`src/rtl/tdm_demux4.sv`:
```
// rtl/tdm_demux4.sv - serial TDM frame to 4-bit parallel word demultiplexer
//
// Optional feature macro: FRAME_PARITY_EN
//   undefined : 4-slot frame, completion on slot 3, err constant 0
//   defined   : 5-slot frame, slot 4 carries even parity, err = w0^w1^w2^w3^p
//
// Ports:
//   clk        in   system clock, rising edge
//   rst        in   asynchronous active-high reset
//   din        in   serial data bit
//   din_valid  in   din carries a bit this cycle
//   din_ready  out  block accepts din this cycle (= not shadow_full)
//   sync       in   frame start marker, restarts the slot counter
//   w0..w3     out  demultiplexed word bits (slot0 -> w0)
//   out_valid  out  w0..w3 hold a complete word
//   out_ready  in   downstream consumes the presented word
//   err        out  parity error for the presented word
module tdm_demux4 (
  input  logic clk,
  input  logic rst,
  input  logic din,
  input  logic din_valid,
  output logic din_ready,
  input  logic sync,
  output logic w0,
  output logic w1,
  output logic w2,
  output logic w3,
  output logic out_valid,
  input  logic out_ready,
  output logic err
);

`ifdef FRAME_PARITY_EN
  localparam logic [2:0] LAST_SLOT = 3'd4;
`else
  localparam logic [2:0] LAST_SLOT = 3'd3;
`endif

  logic [2:0] slot_q, slot_d;
  logic [3:0] shadow_q, shadow_d;
  logic       shadow_full_q, shadow_full_d;
  logic       sh_err_q, sh_err_d;
  logic [3:0] word_q, word_d;
  logic       out_valid_q, out_valid_d;
  logic       err_q, err_d;

  logic       accept;
  logic [2:0] eff_slot;
  logic       complete;
  logic [3:0] new_word;
  logic       new_err;

  // A held shadow word blocks input; din_ready depends on state only.
  assign din_ready = ~shadow_full_q;
  assign accept    = din_valid & ~shadow_full_q;
  // sync forces the arriving bit (if any) into slot 0.
  assign eff_slot  = sync ? 3'd0 : slot_q;
  assign complete  = accept && (eff_slot == LAST_SLOT);

`ifdef FRAME_PARITY_EN
  // Data bits are all in the shadow already; din is the parity bit.
  assign new_word = shadow_q;
  assign new_err  = ^{shadow_q, din};
`else
  // Last data bit arrives on din; err never loads anything but 0.
  assign new_word = {din, shadow_q[2:0]};
  assign new_err  = 1'b0;
`endif

  always_comb begin
    slot_d        = slot_q;
    shadow_d      = shadow_q;
    shadow_full_d = shadow_full_q;
    sh_err_d      = sh_err_q;
    word_d        = word_q;
    out_valid_d   = out_valid_q;
    err_d         = err_q;

    if (accept) begin
      slot_d = complete ? 3'd0 : eff_slot + 3'd1;
      // Slot 4 (parity) is not stored; in 4-slot mode the last bit also
      // lands in shadow[3] so a stalled word is complete in the shadow.
      if (eff_slot != 3'd4) begin
        shadow_d[eff_slot[1:0]] = din;
      end
    end else if (sync) begin
      slot_d = 3'd0;
    end

    if (shadow_full_q && out_ready) begin
      // Pending word moves up; out_valid stays asserted.
      word_d        = shadow_q;
      err_d         = sh_err_q;
      shadow_full_d = 1'b0;
      out_valid_d   = 1'b1;
    end else if (complete) begin
      if (!out_valid_q || out_ready) begin
        word_d      = new_word;
        err_d       = new_err;
        out_valid_d = 1'b1;
      end else begin
        shadow_full_d = 1'b1;
        sh_err_d      = new_err;
      end
    end else if (out_valid_q && out_ready) begin
      out_valid_d = 1'b0;
    end
  end

  always_ff @(posedge clk or posedge rst) begin
    if (rst) begin
      slot_q        <= 3'd0;
      shadow_q      <= 4'd0;
      shadow_full_q <= 1'b0;
      sh_err_q      <= 1'b0;
      word_q        <= 4'd0;
      out_valid_q   <= 1'b0;
      err_q         <= 1'b0;
    end else begin
      slot_q        <= slot_d;
      shadow_q      <= shadow_d;
      shadow_full_q <= shadow_full_d;
      sh_err_q      <= sh_err_d;
      word_q        <= word_d;
      out_valid_q   <= out_valid_d;
      err_q         <= err_d;
    end
  end

  assign w0        = word_q[0];
  assign w1        = word_q[1];
  assign w2        = word_q[2];
  assign w3        = word_q[3];
  assign out_valid = out_valid_q;
  assign err       = err_q;

endmodule

```
`config.mk`:
```
export PLATFORM = asap7
export DESIGN_NAME = tdm_demux4
export DESIGN_NICKNAME = d
export VERILOG_FILES = /design/src/rtl/tdm_demux4.sv
export SDC_FILE = /design/constraint.sdc
export NUM_CORES = 1
export LEC_CHECK = 0
export ABC_AREA = 1
export BUFFER_PORTS_ARGS = -buffer_cell BUFx4_ASAP7_75t_R
export CAP_MARGIN = 40
export CORE_MARGIN = 2
export CORE_UTILIZATION = 45
export CORNER = WC
export DETAILED_ROUTE_END_ITERATION = 10
export HOLD_SLACK_MARGIN = 12.0
export PLACE_DENSITY = 0.73
export REMOVE_ABC_BUFFERS = 1
export SYNTH_ARGS = -nofsm -noshare
export SYNTH_HDL_FRONTEND = slang
export SYNTH_SLANG_ARGS = --single-unit
```
`constraint.sdc`:
```
# times in ps, capacitances in fF
create_clock -name clk -period 950 [get_ports clk]
set_input_delay 0 -clock clk [delete_from_list [all_inputs] [get_ports clk]]
set_output_delay 0 -clock clk [all_outputs]
set_load 1 [all_outputs]
```
After elaboration in Yosys (flattened, before gate mapping)
Cells that the tools add are included.

storage, ports and cells
  memories = 0
  bits in registers = 14
  memory bits (read-only) = 0
  output and inout bits = 7
  input port bits = 6
  memory bits (writable) = 0
  bits in latches = 0

operators by class
  reduce and logical (&&, ||, !) cells = 13
  shift-type cells = 0
  add/subtract/negate cells = 1
  equal/unequal tests = 4
  magnitude comparators = 2
  bitwise logic cells = 2
  multiply operators = 0
  div/mod/pow operators = 0
  multiplexer cells = 19

operators by type and width
  operator                                               number
  two-way mux 4 bit                                      3
  two-way mux 1 bit                                      11
  two-way mux 3 bit                                      3
  AND reduction 2 bit                                    4
  bitwise mux 4 bit                                      1
  logical AND 1 bit                                      4
  nonzero test 2 bit                                     2
  adder 3 x 1 -> 3 bit, second input constant            1
  equality test 3 x 2 -> 1 bit, second input constant    1
  < comparator 2 x 3 -> 1 bit, second input constant     1
  inequality test 3 x 1 -> 1 bit, second input constant  1
  inequality test 3 bit, second input constant           1
  nonzero test 3 bit                                     1
  demux 1 bit (select 2 bit)                             1
  >= comparator 2 x 1 -> 1 bit, second input constant    1
  inequality test 2 bit, second input constant           1
  AND 1 bit                                              1
  logical NOT 1 bit                                      1
  logical OR 1 bit                                       1
  NOT 1 bit                                              1

Logic depth before layout (Yosys ltp)
Gate-level depths: netlist of run 1.

  depth in word-level cells = 6
  depth in mapped cells = 6

Least setup slack after synthesis of run 1
OpenSTA, ideal clock, no wires.

  path kind = reg-to-reg
  from = register shadow_full_q
  to = register word_q[0]
  stages on the path, launching flop included = 6
  buffers on the path = 0
  path slack = 602.2 ps
  data required time = 913.9 ps
  arrival = 311.7 ps
  clock period less this slack = 347.8 ps
  setup time = 36.1 ps
  path through = DFFASRHQNx1 NAND2x2 NOR3x2 AOI21x1 OAI21x1 NAND2x2

on the way
  word-level cells in the longest chain between the ends = 5

ends and longest elaborated chain
  element                               RTL line  source
  start, declared                       42        logic shadow_full_q, shadow_full_d;
  start signal, assigned                123       shadow_full_q <= shadow_full_d;
  NOT 1 bit                             56        assign accept = din_valid & ~shadow_full_q;
  AND 1 bit                             56
  logical AND 1 bit                     59        assign complete = accept && (eff_slot == LAST_SLOT);
  nonzero test 2 bit (no source line)   --
  AND reduction 2 bit (no source line)  --
  end signal, assigned                  125       word_q <= word_d;
  end, declared                         44        logic [3:0] word_q, word_d;

Several ways; a longest one is shown, not always the timed one.
A chain may end at the register's enable or synchronous reset.

Final worst setup path of run 1
  from = register shadow_full_q
  to = register word_q[1]

Same word-level chain as after synthesis.

==> results of run 1 <==
## per-layer routing
layer / global-route usage / routed length [um]
M6: 0 / 0
M4: 0.01602 / 13
M7: 0 / 0
M5: 0.01832 / 10
M2: 0.05770 / 66
M3: 0.05720 / 84
## stage by stage
step | power, mW | instances | cell area (um^2) | setup WS [ps] | util
final | 0.05749 | 141 | 14.32 | 583.5 | 0.6418
after detailed placement | 0.05053 | 131 | 13.59 | 587.7 | 0.6092
after floorplan | 0.04333 | 86 | 11.47 | 602.2 | -
after CTS | 0.05826 | 141 | 14.32 | 583.9 | 0.6418
after global placement | 0.05010 | 131 | 13.59 | 592.6 | 0.6092
after global routing | 0.06012 | 141 | 14.32 | 570.3 | 0.6418
## worst paths after layout
| kind | endpoint | slack (ps) | cells after the start |
|---|---|---|---|
| setup reg to reg | word_q[1]$_DFFE_PP0P_ | 584 | 5 |
| min in group clk | shadow_full_q$_DFFE_PP0P_ | 17 | 5 |
| hold / removal | shadow_full_q$_DFFE_PP0P_ | 12 | 3 |
| max in group asynchronous | shadow_q[1]$_DFFE_PP0P_ | 898 | 3 |
| setup / recovery | word_q[1]$_DFFE_PP0P_ | 584 | 5 |
| hold reg to reg | shadow_q[0]$_DFFE_PP0P_ | 83 | 1 |
## power groups by stage
| stage | Clock, mW | Sequential, mW | Combinational (mW) |
|---|---|---|---|
| 2_1_floorplan | 0 | 0.0232 | 0.0202 |
| 5_1_grt | 0.00812 | 0.0234 | 0.0286 |
| 6_report | 0.00734 | 0.0231 | 0.0270 |
| 3_5_place_dp | 0 | 0.0235 | 0.0270 |
| 4_1_cts | 0.00765 | 0.0232 | 0.0274 |
| 3_3_place_gp | 0 | 0.0234 | 0.0267 |
## registers in the layout, indices dropped and copies added (netlist names)
signal         count
shadow_full_q      1
out_valid          1
shadow_q           4
slot_q             3
word_q             4
## layout make-up
cell class                      instances  share of cell area
Tap cell                               34             0.06925
Sequential cell                        13              0.3442
Timing Repair Buffer                   17              0.1090
Clock buffer                            4             0.02037
Multi-Input combinational cell         43              0.3605
Tie cell                               14             0.04277
Inverter                               16             0.05397
## placed cells by master (no fill, tap or decap), drive strengths merged
master / n
OA21: 2
XNOR2: 1
AO21: 2
OR2: 1
TIEHI: 13
NOR3: 1
AND4: 1
OAI21: 8
AND2: 1
TIELO: 1
AOI21: 1
AND3: 1
DFFASRHQN: 13
INV: 16
NAND2: 10
NAND3: 5
BUF: 21
OR3: 2
NOR2: 7
## critical path, cell delays in order (launching register included)
cell and delay, ps:
DFFASRHQNx1 132, NAND2x2 52, NOR3x2 44, AOI21x1 53, OAI21x1 32, NAND2x2 23
## cell families (layout without fill, tap and decap cells)
group           count (synthesis)  count (layout)  share of synthesized area
buf+inv                        17              37                    0.07672
simple gates                   29              29                     0.3241
xor+xnor                        1               1                    0.01455
compound gates                 13              13                     0.1296
other cells                     2              14                   0.007937
flops                          13              13                     0.4471
==> flow_metrics.env, run 1 <==
export IMPL_hp_class="input port to async pin"
export IMPL_slew_headroom=0.4695
export IMPL_dr_first_iter_drc_count=32
export IMPL_arrival_ps=400
export IMPL_p_per_area_nw_per_um2=4015
export IMPL_first_pass_iters=2
export IMPL_clk_path_buf_depth=2
export IMPL_required_ps=983
export IMPL_drc=0
export IMPL_initial_core_util=0.4941
export IMPL_routed_via_density=4.759
export IMPL_grt_setup_unrepaired="no"
export IMPL_synth_area_leaders="DFFASRHQNx1 45%, OAI21x1 8.5%, NAND2x2 7.9%, NAND3x1 7.3%, INVx1 5.2%"
export IMPL_worstMarginPinSlew_ps=169.8
export IMPL_r2r_start="shadow_full_q$_DFFE_PP0P_"
export IMPL_syn_to_final_growth_pct=29.90
export IMPL_synth_area_leader_cell="DFFASRHQNx1"
export IMPL_cts_sinks=13
export IMPL_cts_tree="done"
export IMPL_worstSetupStartpoint="shadow_full_q$_DFFE_PP0P_"
export IMPL_worstSetupPathType="flop to flop"
export IMPL_fmax_mhz=2729
export IMPL_leakagePower_nw=128.5
export IMPL_synth_common_cells="13 x DFFASRHQNx1, 13 x INVx1, 8 x OAI21x1"
export IMPL_finalSetupViolCount=0
export IMPL_synth_distinct_cells=23
export IMPL_layout_nets=114
export IMPL_start_kind="flop"
export IMPL_num_rows=17
export IMPL_gp_congestion=0.4856
export IMPL_grt_max_degree=14
export IMPL_final_min_clock_period_ps=366.5
export IMPL_ant_nets=0
export IMPL_maxSlewViolCount=0
export IMPL_maxCapViolCount=0
export IMPL_syn_area_um2=11.02
export IMPL_syn_area_per_cell_um2=0.1470
export IMPL_clock_power_share=0.128
export IMPL_intPower_mw=0.03557
export IMPL_synth_flop_cell="DFFASRHQNx1"
export IMPL_regArea_um2=4.928
export IMPL_io_pins=13
export IMPL_die_h_um=8.949
export IMPL_postCtsHoldBufs=6
export IMPL_fin_skew_ps=4.703
export IMPL_io_buffer_count=11
export IMPL_placeableCoreArea_um2=22.31
export IMPL_cts_resized=0
export IMPL_hold_ws_ps=11.83
export IMPL_dieArea_um2=80.08
export IMPL_clk_latency_ps=61
export IMPL_cp_end_kind="flop"
export IMPL_period_share=0.3858
export IMPL_critPathMaxFanout=5
export IMPL_power_frac_seq=0.402
export IMPL_h_tree_depth=1
export IMPL_antenna_cells_inserted=0
export IMPL_dr_total_vias=671
export IMPL_cts_setup_buffers=0
export IMPL_clock_root_buffer="BUFx2"
export IMPL_ir_worst_vdd_uv=1237
export IMPL_hold_viol_final=0
export IMPL_combPwrFrac=0.470
export IMPL_cts_buffers=3
export IMPL_wl_per_cell_um=1.234
export IMPL_syn_instance_count=75
export IMPL_track_usage=0.03029
export IMPL_grt_pass1_vias=721
export IMPL_overflow=0
export IMPL_p_sw_frac=0.3791
export IMPL_status="finished clean"
export IMPL_path_clk_slew_ps=37
export IMPL_ys_warn_count=1
export IMPL_die_width_um=8.949
export IMPL_nFillCells=120
export IMPL_p_switching_mw=0.02179
export IMPL_tns_ps=0
export IMPL_drt_total_wl_um=174
export IMPL_grt_pass1_wl_um=305
export IMPL_ys_ff_latch=13
export IMPL_dp_hpwl_um=144.5
export IMPL_ys_async_sr_fraction=1.000
export IMPL_multiInputGateArea_um2=5.161
export IMPL_yosysSeqAreaShare=0.4471
export IMPL_synth_top_area_share=0.4471
export IMPL_drive_gt1_frac=0.3551
Power figures use the tool's default switching activity.
==> run 2: changes to the inputs <==
clock period = 370 ps   (was 950 ps; I/O delays follow)
==> flow_metrics.env, run 2 (synthesis results as in run 1) <==
export IMPL_dr_total_vias=680
export IMPL_track_usage=0.03110
export IMPL_path_common_cell="NAND2x2"
export IMPL_drc=0
export IMPL_drt_total_wl_um=179
export IMPL_top_regs="shadow_q (4), word_q (4), slot_q (3)"
export IMPL_h_tree_depth=1
export IMPL_dr_first_iter_drc_count=17
export IMPL_combPwrFrac=0.471
export IMPL_leakagePower_nw=131.6
export IMPL_cts_setup_buffers=0
export IMPL_ir_worst_vdd_uv=3557
export IMPL_drive_gt1_frac=0.3670
export IMPL_io_buffer_count=11
export IMPL_fin_skew_ps=4.295
export IMPL_first_pass_iters=2
export IMPL_slowest_delay_ps=132
export IMPL_worstSetupPathType="flop to flop"
export IMPL_final_area_um2=14.46
export IMPL_finalSetupViolCount=0
export IMPL_clk_latency_ps=61
export IMPL_dp_hpwl_um=149.5
export IMPL_status="finished clean"
export IMPL_final_min_clock_period_ps=352.9
export IMPL_mostFrequentLayoutCells="13 x INVx1, 13 x DFFASRHQNx1, 13 x TIEHIx1"
export IMPL_grt_pass1_vias=710
export IMPL_layout_nets=116
export IMPL_worstMarginPinSlew_ps=163.9
export IMPL_syn_to_final_growth_pct=31.22
export IMPL_tns_ps=0
export IMPL_routed_via_density=4.755
export IMPL_hp_class="input port to flop"
export IMPL_cts_buffers=3
export IMPL_hold_viol_final=0
export IMPL_clk_path_buf_depth=2
export IMPL_num_rows=17
export IMPL_power_frac_seq=0.402
export IMPL_grt_max_degree=14
export IMPL_p_switching_mw=0.05612
export IMPL_die_h_um=8.949
export IMPL_cts_sinks=13
export IMPL_ant_nets=0
export IMPL_initial_core_util=0.4941
export IMPL_placed_cell_area_um2=13.66
export IMPL_die_width_um=8.949
export IMPL_reg2reg_slack_ps=17
export IMPL_arrival_ps=387
export IMPL_intPower_mw=0.09157
export IMPL_grt_pass1_wl_um=315
export IMPL_path_clk_slew_ps=36
export IMPL_antenna_cells_inserted=0
export IMPL_clock_power_share=0.127
export IMPL_gp_congestion=0.4793
export IMPL_start_kind="flop"
export IMPL_cts_tree="done"
export IMPL_period_share=0.9539
export IMPL_critPathMaxFanout=5
export IMPL_maxSlewViolCount=0
export IMPL_crit_slowest_cell="DFFASRHQNx1"
export IMPL_maxCapViolCount=0
export IMPL_slew_headroom=0.4877
export IMPL_dieArea_um2=80.08
export IMPL_cp_end_kind="flop"
export IMPL_io_pins=13
export IMPL_crit_chain="NAND2x2 > NOR3x2 > AOI21x1 > OAI21x1 > NAND2x2"
export IMPL_fmax_mhz=2833
export IMPL_grt_setup_unrepaired="no"
export IMPL_p_sw_frac=0.3797
export IMPL_overflow=0
export IMPL_p_per_area_nw_per_um2=10220
export IMPL_placeableCoreArea_um2=22.31
export IMPL_clock_root_buffer="BUFx2"
export IMPL_required_ps=404
export IMPL_wl_per_cell_um=1.252
run 2: changes by cell type in the layout (fill, tap and decap cells not counted):
cell,change
BUFx2,+2
run 2: final timing paths:
check                                     startpoint                         to  cells after the start
max                        shadow_full_q$_DFFE_PP0P_      word_q[1]$_DFFE_PP0P_                      5
min in group asynchronous                        rst        slot_q[0]$_DFF_PP0_                      4
min reg2reg                  shadow_q[0]$_DFFE_PP0P_    shadow_q[0]$_DFFE_PP0P_                      1
max reg2reg                shadow_full_q$_DFFE_PP0P_      word_q[1]$_DFFE_PP0P_                      5
max in group asynchronous                        rst    shadow_q[0]$_DFFE_PP0P_                      4
min                                        out_ready  shadow_full_q$_DFFE_PP0P_                      5
run 2: power groups by stage:
| stage | clock network [mW] | registers, mW | logic, mW |
|---|---|---|---|
| after floorplan | 0 | 0.0594 | 0.0517 |
| after global placement | 0 | 0.0601 | 0.0685 |
| after detailed placement | 0 | 0.0604 | 0.0694 |
| after CTS | 0.0192 | 0.0595 | 0.0707 |
| after global routing | 0.0205 | 0.0602 | 0.0736 |
| final | 0.0188 | 0.0594 | 0.0696 |
run 2: layout make-up:
cell class                      instances  area (um^2)
Clock buffer                            4       0.2916
Fill cell                             127        7.844
Inverter                               16       0.7727
Multi-Input combinational cell         43        5.161
Sequential cell                        13        4.928
Tap cell                               34       0.9914
Tie cell                               14       0.6124
Timing Repair Buffer                   19        1.706
run 2: stage by stage:
stage / utilization / hold slack [ps] / worst slack, ps / std cells / power, mW
finish: 0.6484 / 16.77 / 17.05 / 143 / 0.1478
floorplan: - / 8.529 / 22.24 / 86 / 0.1111
CTS: 0.6484 / 17.62 / 17.87 / 143 / 0.1494
detailed placement: 0.6124 / 55.73 / 20.17 / 132 / 0.1299
global placement: 0.6124 / 55.30 / 27.15 / 132 / 0.1286
global route: 0.6484 / 19.25 / 3.776 / 143 / 0.1543
run 2: what timing repair did:
action | 4_1_cts | 5_1_grt
hold endpoints to repair | 19 | 0
gates resized for setup | 0 | 0
hold buffers | 7 | 0
run 2: worst max-delay path: cells and delay by family (launching register included):
kind	cells	cell delay (ps)
AO/OA/AOI/OAI	2	82
flip-flops	1	132
AND/OR/NAND/NOR	3	110
run 2: layer usage:
metal / wire (um) / part of all wire / global-route usage / vias to the layer above
M1: - / - / - / 282
M2: 69 / 0.39 / 0.06230 / 365
M3: 86 / 0.48 / 0.05875 / 24
M4: 14 / 0.078 / 0.01550 / 9
M5: 9 / 0.050 / 0.01622 / 0
M6: 0 / 0 / 0 / 0
M7: 0 / 0 / 0 / -
